==> config.mk <==
export PLATFORM = asap7
export DESIGN_NAME = pe_dot_feeder
export DESIGN_NICKNAME = d
export VERILOG_FILES = /design/src/rtl/pe_pkg.sv /design/src/rtl/pe_addr_gen.sv /design/src/rtl/pe_dot_feeder.sv
export SDC_FILE = /design/constraint.sdc
export NUM_CORES = 1
export LEC_CHECK = 0
export BUFFER_PORTS_ARGS = -buffer_cell BUFx2_ASAP7_75t_R
export CAP_MARGIN = 15
export CELL_PAD_IN_SITES_DETAIL_PLACEMENT = 1
export CELL_PAD_IN_SITES_GLOBAL_PLACEMENT = 1
export CORE_ASPECT_RATIO = 0.6
export CORE_MARGIN = 1
export CORE_UTILIZATION = 45
export CORNER = BC
export CTS_CLUSTER_SIZE = 24
export DETAILED_ROUTE_END_ITERATION = 8
export PLACE_DENSITY_LB_ADDON = 0.15
export SLEW_MARGIN = 10
export SYNTH_ARGS = -nofsm -noshare
export SYNTH_HDL_FRONTEND = slang
export SYNTH_SLANG_ARGS = --single-unit
==> constraint.sdc <==
# times in ps, capacitances in fF
create_clock -name clk -period 510 [get_ports clk]
set_input_delay 51 -clock clk [delete_from_list [all_inputs] [get_ports clk]]
set_output_delay 51 -clock clk [all_outputs]
set_load 5 [all_outputs]
==> src/rtl/pe_pkg.sv <==
// pe_pkg: shared FSM state encoding and FP16 constants for the PE operand feeder
package pe_pkg;
  typedef enum logic [2:0] {IDLE, CLEAR, FETCH, DRAIN, CAPTURE, DONE} feeder_state_t;
  localparam logic [15:0] FP16_ZERO = 16'h0000;
  localparam logic [15:0] FP16_ONE = 16'h3C00;
endpackage

==> src/rtl/pe_addr_gen.sv <==
// pe_addr_gen: latched base plus wrapping element index, with last/empty flags
// ports: load latches base/len and clears the index; en advances the index;
//        addr = base + index (wraps); last = index is len-1; empty = len is 0
module pe_addr_gen
  import pe_pkg::*;
#(
  parameter int ADDR_WIDTH = 10,
  parameter int LEN_WIDTH  = 10
) (
  input  logic                  clk,
  input  logic                  rstn,
  input  logic                  load,
  input  logic                  en,
  input  logic [ADDR_WIDTH-1:0] base,
  input  logic [LEN_WIDTH-1:0]  len,
  output logic [ADDR_WIDTH-1:0] addr,
  output logic                  last,
  output logic                  empty
);
  logic [ADDR_WIDTH-1:0] origin;
  logic [LEN_WIDTH-1:0] count, idx;
  always_ff @(posedge clk or negedge rstn)
    if (!rstn) begin
      origin <= '0;
      count  <= '0;
      idx    <= '0;
    end else if (load) begin
      origin <= base;
      count  <= len;
      idx    <= '0;
    end else if (en) idx <= idx + LEN_WIDTH'(1);
  assign addr  = origin + ADDR_WIDTH'(idx);
  assign last  = idx == count - LEN_WIDTH'(1);
  assign empty = count == '0;
endmodule

==> src/rtl/pe_dot_feeder.sv <==
// pe_dot_feeder: streams two FP16 vectors into the MAC PE and hands the dot product downstream
// ports: start/vec_len/base_a/base_b command; rd_* operand memory read port (1-cycle latency);
//        acc_clr/pe_a/pe_b/pe_result PE side; result/out_valid/out_ready downstream handshake
module pe_dot_feeder
  import pe_pkg::*;
#(
  parameter int DATA_WIDTH = 16,
  parameter int ADDR_WIDTH = 10,
  parameter int LEN_WIDTH  = 10
) (
  input  logic                  clk,
  input  logic                  rstn,
  input  logic                  start,
  input  logic [LEN_WIDTH-1:0]  vec_len,
  input  logic [ADDR_WIDTH-1:0] base_a,
  input  logic [ADDR_WIDTH-1:0] base_b,
  output logic                  busy,
  output logic                  rd_en,
  output logic [ADDR_WIDTH-1:0] rd_addr_a,
  output logic [ADDR_WIDTH-1:0] rd_addr_b,
  input  logic [DATA_WIDTH-1:0] rd_data_a,
  input  logic [DATA_WIDTH-1:0] rd_data_b,
  output logic                  acc_clr,
  output logic [DATA_WIDTH-1:0] pe_a,
  output logic [DATA_WIDTH-1:0] pe_b,
  input  logic [DATA_WIDTH-1:0] pe_result,
  output logic [DATA_WIDTH-1:0] result,
  output logic                  out_valid,
  input  logic                  out_ready
);
  feeder_state_t state, next;
  logic load, data_vld, last_a, last_b, empty_a, empty_b;
  assign load = state == IDLE && start;
  pe_addr_gen #(.ADDR_WIDTH(ADDR_WIDTH), .LEN_WIDTH(LEN_WIDTH)) gen_a (
    .clk, .rstn, .load, .en(rd_en), .base(base_a), .len(vec_len),
    .addr(rd_addr_a), .last(last_a), .empty(empty_a)
  );
  pe_addr_gen #(.ADDR_WIDTH(ADDR_WIDTH), .LEN_WIDTH(LEN_WIDTH)) gen_b (
    .clk, .rstn, .load, .en(rd_en), .base(base_b), .len(vec_len),
    .addr(rd_addr_b), .last(last_b), .empty(empty_b)
  );
  always_ff @(posedge clk or negedge rstn)
    if (!rstn) state <= IDLE;
    else state <= next;
  always_comb begin
    next = state;
    case (state)
      IDLE:    next = start ? CLEAR : IDLE;
      CLEAR:   next = (empty_a && empty_b) ? DRAIN : FETCH;
      FETCH:   next = (last_a && last_b) ? DRAIN : FETCH;
      DRAIN:   next = CAPTURE;
      CAPTURE: next = DONE;
      DONE:    next = out_ready ? IDLE : DONE;
      default: next = IDLE;
    endcase
  end
  always_comb begin
    busy      = state != IDLE;
    acc_clr   = state == CLEAR;
    rd_en     = state == FETCH;
    out_valid = state == DONE;
  end
  always_ff @(posedge clk or negedge rstn)
    if (!rstn) begin
      data_vld <= 1'b0;
      result   <= DATA_WIDTH'(FP16_ZERO);
    end else begin
      data_vld <= rd_en;
      if (state == CAPTURE) result <= pe_result;
    end
  // +0 operands outside the data window keep the PE accumulator frozen
  assign pe_a = data_vld ? rd_data_a : DATA_WIDTH'(FP16_ZERO);
  assign pe_b = data_vld ? rd_data_b : DATA_WIDTH'(FP16_ZERO);
endmodule

==> reports/metrics.csv, run 1 <==
stage,metric,value,unit
cts,cts_tree,done,
yosys,synth.distinct_cells,41,
pwr,power.switching,689,µW
floorplan,rows,35,
worst_setup_path,startpoint,gen_b.idx[1],
drt,highest_layer,M5,
drt,wl_m3,663,µm
yosys,synth-compound-area-share,19.1,%
drt,wl_per_cell,2.02,µm
cts,clock_path_buffers,2,
floorplan,dieArea,209,µm²
floorplan,die_w,18.0,µm
drt,m4_length,164,µm
status,status,finished clean,
drt,dr.pass1.iters,3,
cts,cts-root-buf,BUFx4,
grt,first_global_vias,5178,
yosys,synthArstFlopShare,100,%
worst_setup_path,rr_startpoint,state[2],
sta,post-route-period-util,77.2,%
placement,dp_hpwl,1180,µm
worst_setup_path,cp_data_arrival_time,343,ps
drt,drc_errors,0,
final_layout,diodes,0,
worst_setup_path,critPathKind,reg -> out,
pwr,pwr-share-seq,28.2,%
sta,whs,14.4,ps
final_layout,drive_gt1_share,43.7,%
sta,relSlewSlack,23.8,%
yosys,yosys.area_share.simple,23.5,%
worst_hold_path,worstHoldStart,base_a[8],
drt,m2_length,651,µm
cts,clock_latency,47,ps
sta,rsz0062_at_grt,false,
cts,cts_made_buffers,9,
sta,worstMarginPinSlew,244,ps
grt,track_usage,9.02,%
drt,antenna_left,0,
final_layout,fin_nets,786,
yosys,syn_area,69.3,µm²
flow_run,drv_cap,0,
yosys,synth_comb_area_leader,simple AND/OR/NAND/NOR gates,
yosys,ys_warn_count,1,
yosys,ys.flop_type,DFFASRHQNx1,
cts,cts_sinks,70,
worst_setup_path,startpoint_type,flip-flop,
floorplan,start_util,45.9,%
cts,ctsHoldBuffers,0,
pwr,p_per_area,18400,nW/µm²
cts,clk_pin_slew,18,ps
pwr,vdd_drop_max,5.49,mV
drt,vias_per_cell,6.82,
worst_hold_path,min_path_type,in -> reg,
floorplan,die-height,11.6,µm
worst_setup_path,cp_max_fo,11,
cts,cts_resized,0,
yosys,seq_area_frac_synth,38.3,%
pwr,pwr-share-comb,61.3,%
placement,gp_congestion,0.523,
pwr,p_leak,0.0442,µW
drt,num_vias,5271,
worst_setup_path,end_kind,output port,
sta,hold_violations,0,
floorplan,coreArea,151,µm²
cts,h-tree-depth,3,
floorplan,pin_count,154,
pwr,p_sw_share,44.7,%
yosys,ys_seq_elements,70,
sta,setup_tns,0,ps
sta,slew_violations,0,
pwr,clkPwrFrac,10.5,%
yosys,synth.avg_cell_area,0.137,µm²
pwr,intPower,853,µW
final_layout,area_growth,21.2,%
sta,fin_crit,394,ps
sta,setup_viol,0,
sta,clock.fmax,2540,MHz
placement,io_buffer_count,153,
yosys,yosys.area_share.xor_xnor,7.64,%
grt,grt_max_degree,71,
final_layout,layout_common_cells,"BUFx2 (153), DFFASRHQNx1 (70), TIEHIx1 (70), AO21x1 (59), NOR2x1 (48)",
sta,skew,2.72,ps
worst_setup_path,cp.required,459,ps
drt,routed_wl,1560,µm
cts,postCtsSetupBuffers,0,
yosys,synth-adder-area-share,3.75,%
final_layout,final_common_cell,BUFx2,
yosys,synthCells,507,
drt,dr.first_iter.drc_count,101,
grt,grt_overflow,0,
grt,grt_pass1_wl,2490,µm
synthesized netlist by cell type (2+ instances only):
master,number,share of area [%]
DFFASRHQNx1,70,38
AO21x1,59,7.4
NOR2x1,48,6.1
INVx1,45,2.8
AND2x2,43,5.4
BUFx2,33,3.5
AND3x1,22,2.8
XNOR2x2,19,4.4
OR3x1,18,2.3
OA211x2,14,2.4
OA21x2,14,2.1
OAI21x1,14,2.4
XOR2x2,14,3.2
MAJx2,12,2.3
OR2x2,11,1.4
AO221x1,8,1.7
AOI21x1,7,1.2
NAND2x1,7,0.88
FAx1,5,1.5
NAND3x1,4,0.93
OA22x2,4,0.84
OR4x1,4,0.59
AND4x1,3,0.44
AO32x1,3,0.51
BUFx4f,3,0.51
OR3x2,3,0.44
OR5x1,3,0.51
AND5x1,2,0.34
NOR3x1,2,0.46
OR4x2,2,0.34
through the flow:
stage / instances / power (µW) / cell area, µm² / setup WS, ps / util (%)
finish: 773 / 1540 / 84.0 / 116 / 55.6
global route: 773 / 1600 / 84.0 / 105 / 55.6
CTS: 773 / 1550 / 84.0 / 113 / 55.6
detailed placement: 758 / 1390 / 82.1 / 166 / 54.4
global placement: 758 / 1370 / 82.1 / 170 / 54.4
floorplan: 576 / 1230 / 72.3 / 192 / -
worst max-delay path: stages (launching register included):
cell	delay (ps)
DFFASRHQNx1	72
OA22x2	33
OR2x2	18
MAJx2	19
INVx1	9
FAx1	20
MAJx2	25
MAJx2	22
MAJx2	21
OAI21x1	10
XNOR2x2	25
BUFx2	19
kinds of logic (layout without fill, tap and decap cells):
kind of cell | Yosys count | in the layout
compound gates | 126 | 126
xor+xnor | 33 | 33
fa+ha+maj | 17 | 17
buf+inv | 86 | 213
flops | 70 | 70
other cells | 1 | 70
simple gates | 174 | 174
cell type report:
| type | count | area [µm²] |
|---|---|---|
| Fill cell | 1139 | 67.1 |
| Tap cell | 70 | 2.04 |
| Tie cell | 70 | 3.06 |
| Inverter | 45 | 1.97 |
| Sequential cell | 70 | 26.5 |
| Timing Repair Buffer | 153 | 11.2 |
| Clock inverter | 2 | 0.146 |
| Clock buffer | 13 | 1.74 |
| Multi-Input combinational cell | 350 | 37.4 |
sequential cells by signal, summed over array words and instances (netlist names):
| signal | cells |
|---|---|
| gen_a.idx | 10 |
| gen_b.idx | 10 |
| gen_a.origin | 10 |
| data_vld | 1 |
| gen_a.count | 10 |
| state | 3 |
| gen_b.origin | 10 |
| result | 16 |
per-layer routing:
layer	vias to the layer above	track usage (%)
M1	2007	-
M2	2867	21.7
M3	312	16.8
M4	85	3.33
M5	0	2.50
M6	0	0
M7	-	0
path summary, 6_finish.rpt:
| kind | endpoint | slack (ps) | cells after the start |
|---|---|---|---|
| setup / recovery | rd_addr_b[8] | 116 | 11 |
| hold / removal | gen_a.origin[8] | 14 | 2 |
| setup reg to reg | state[0] | 238 | 6 |
| hold reg to reg | gen_a.idx[5] | 53 | 1 |
| max in group asynchronous | gen_a.count[4] | 415 | 1 |
| min in group asynchronous | result[1] | 54 | 1 |
power groups by stage:
| stage | Combinational, µW | Clock, µW | Sequential, µW |
|---|---|---|---|
| 2_1_floorplan | 846 | 0 | 379 |
| 3_3_place_gp | 936 | 0 | 437 |
| 3_5_place_dp | 947 | 0 | 440 |
| 4_1_cts | 951 | 164 | 436 |
| 5_1_grt | 985 | 170 | 445 |
| 6_report | 945 | 162 | 435 |
(Power assumes the default switching activity.)
==> run 2, diff against run 1 <==
- CORE_UTILIZATION: 45 -> 38
- clock period: 510 -> 350 ps (I/O delays scaled with it)
==> reports/metrics.csv, run 2 (synthesis results as in run 1) <==
stage,metric,value,unit,change
worst_setup_path,critical_path_buf_inv_count,2,,unchanged
sta,setup_tns,0,ps,unchanged
sta,post-route-period-util,97.4,%,
grt,grt_max_degree,43,,-39%
floorplan,rows,38,,+8.6%
cts,cts_tree,done,,
status,status,finished clean,,
sta,worstMarginPinSlew,140,ps,-104 ps
sta,fin_crit,341,ps,
pwr,vdd_drop_max,4.71,mV,-14%
worst_setup_path,ff2ff_path_depth,7,,+1
drt,num_vias,5560,,+5.5%
grt,track_usage,8.50,%,-0.52 points
cts,cts_sinks,70,,unchanged
final_layout,layout_common_cells,"BUFx2 (194), DFFASRHQNx1 (70), TIEHIx1 (70), AO21x1 (59), NOR2x1 (48)",,
grt,grt_overflow,0,,unchanged
sta,skew,4.05,ps,+1.33 ps
cts,clk_pin_slew,18,ps,about the same
placement,io_buffer_count,153,,unchanged
floorplan,start_util,38.8,%,-7.0 points
grt,m2_usage,20.0,%,-1.7 points
cts,cts_made_buffers,9,,unchanged
cts,clock_path_buffers,2,,unchanged
placement,dp_slack,48.3,ps,-118 ps
sta,setup_viol,0,,unchanged
drt,drc_errors,0,,unchanged
sta,hold_violations,0,,unchanged
floorplan,die-height,12.5,µm,+7.3%
drt,wl_per_cell,1.97,µm,-2.2%
worst_setup_path,cpPeakStageDelay,49,ps,-24 ps
worst_setup_path,cp_top_family,adder cells,,
floorplan,coreArea,178,µm²,+18%
worst_setup_path,crit_top_cell,MAJx2,,
placement,place_area,83.6,µm²,+1.8%
worst_setup_path,rr_startpoint,gen_a.idx[1],,
drt,antenna_left,0,,unchanged
final_layout,post-route-util,50.3,%,-5.3 points
grt,m4_usage,3.65,%,+0.32 points
drt,dr.pass1.iters,3,,unchanged
final_layout,design_area,89.7,µm²,+6.8%
worst_setup_path,startpoint,gen_b.origin[0],,
worst_setup_path,end_kind,output port,,
worst_setup_path,r2r_setup_slack,111,ps,-127 ps
worst_setup_path,cp.required,315,ps,-144 ps
flow_run,drv_cap,0,,unchanged
grt,first_global_vias,5358,,+3.5%
sta,setup_ws,9.24,ps,-107 ps
worst_setup_path,critical_path.slowest_cell,DFFASRHQNx1,,
pwr,p_leak,0.0490,µW,+11%
cts,clock_latency,49,ps,+2 ps
grt,grt_pass1_wl,2650,µm,+6.3%
cts,cts-root-buf,BUFx4,,
final_layout,largest_register_ffs,16,,unchanged
worst_setup_path,cp_data_arrival_time,306,ps,-37 ps
final_layout,final_common_cell,BUFx2,,
sta,clock.fmax,2930,MHz,
final_layout,drive_gt1_share,49.0,%,+5.4 points
pwr,p_per_area,25700,nW/µm²,+40%
final_layout,largest-register,result,,
placement,gp_congestion,0.528,,+1.1%
floorplan,pin_count,154,,unchanged
sta,relSlewSlack,56.2,%,+32 points
floorplan,die_w,19.4,µm,+7.8%
final_layout,area_growth,29.5,%,
pwr,finalPower,2300,µW,+49%
placement,dp_hpwl,1260,µm,+6.9%
sta,slew_violations,0,,unchanged
worst_setup_path,cp_max_fo,3,,-8
grt,grt-busiest-layer,M2,,
worst_setup_path,startpoint_type,flip-flop,,
worst_setup_path,path_depth,11,,unchanged
drt,dr.first_iter.drc_count,125,,+24%
worst_setup_path,critPathKind,reg -> out,,
drt,vias_per_cell,6.53,,-4.2%
floorplan,dieArea,242,µm²,+16%
final_layout,fin_nets,857,,+9.0%
drt,routed_wl,1680,µm,+7.6%
worst_hold_path,min_path_type,in -> async,,
grt,gr-usage-m3,15.9,%,-0.93 points
final_layout,diodes,0,,unchanged
worst_setup_path,crit_chain,"OA22x2, OR2x2, MAJx2, INVx2, FAx1, MAJx2, MAJx2, MAJx2, OAI21x1, XNOR2x2, BUFx6f",,
cts,h-tree-depth,3,,unchanged
-- run 2: path summary, 6_finish.rpt --
| check | endpoint |
|---|---|
| hold reg to reg | gen_a.idx[5] |
| setup / recovery | rd_addr_b[8] |
| setup reg to reg | gen_a.idx[9] |
| max in group asynchronous | gen_b.origin[9] |
| hold / removal | gen_b.origin[8] |
| min in group clk | state[2] |
-- run 2: what timing repair did --
action | in CTS | in global routing
setup buffers | 3 | 13
hold endpoints to repair | 41 | 0
hold buffers | 41 | 0
setup endpoints to repair | 2 | 3
pin swaps | 0 | 5
gates resized for setup | 0 | 4
-- run 2: through the flow --
| stage | cells | hold slack [ps] |
|---|---|---|
| after detailed placement | 778 | 50.0 |
| final | 851 | 0.0911 |
| after global routing | 851 | 2.20 |
| after floorplan | 576 | 18.1 |
| after global placement | 778 | 49.7 |
| after CTS | 838 | 3.42 |
-- run 2: cell type report --
class / count / area (µm²)
tie: 70 / 3.06
clock inverter: 4 / 0.350
timing repair buffer: 224 / 16.9
inverter: 45 / 1.98
fill: 1264 / 88.7
sequential: 70 / 26.5
tap: 76 / 2.22
clock buffer: 12 / 1.34
multi-input combinational: 350 / 37.4
-- run 2: metal layers --
metal,vias to the layer above,wire length [µm]
M1,2150,-
M2,3002,708
M3,326,734
M4,82,159
M5,0,74
M6,0,0
M7,-,0
-- run 2: report_power, final --
| part | internal, µW | switching (µW) |
|---|---|---|
| clock network | 97.9 | 115 |
| registers | 439 | 146 |
| logic | 732 | 774 |
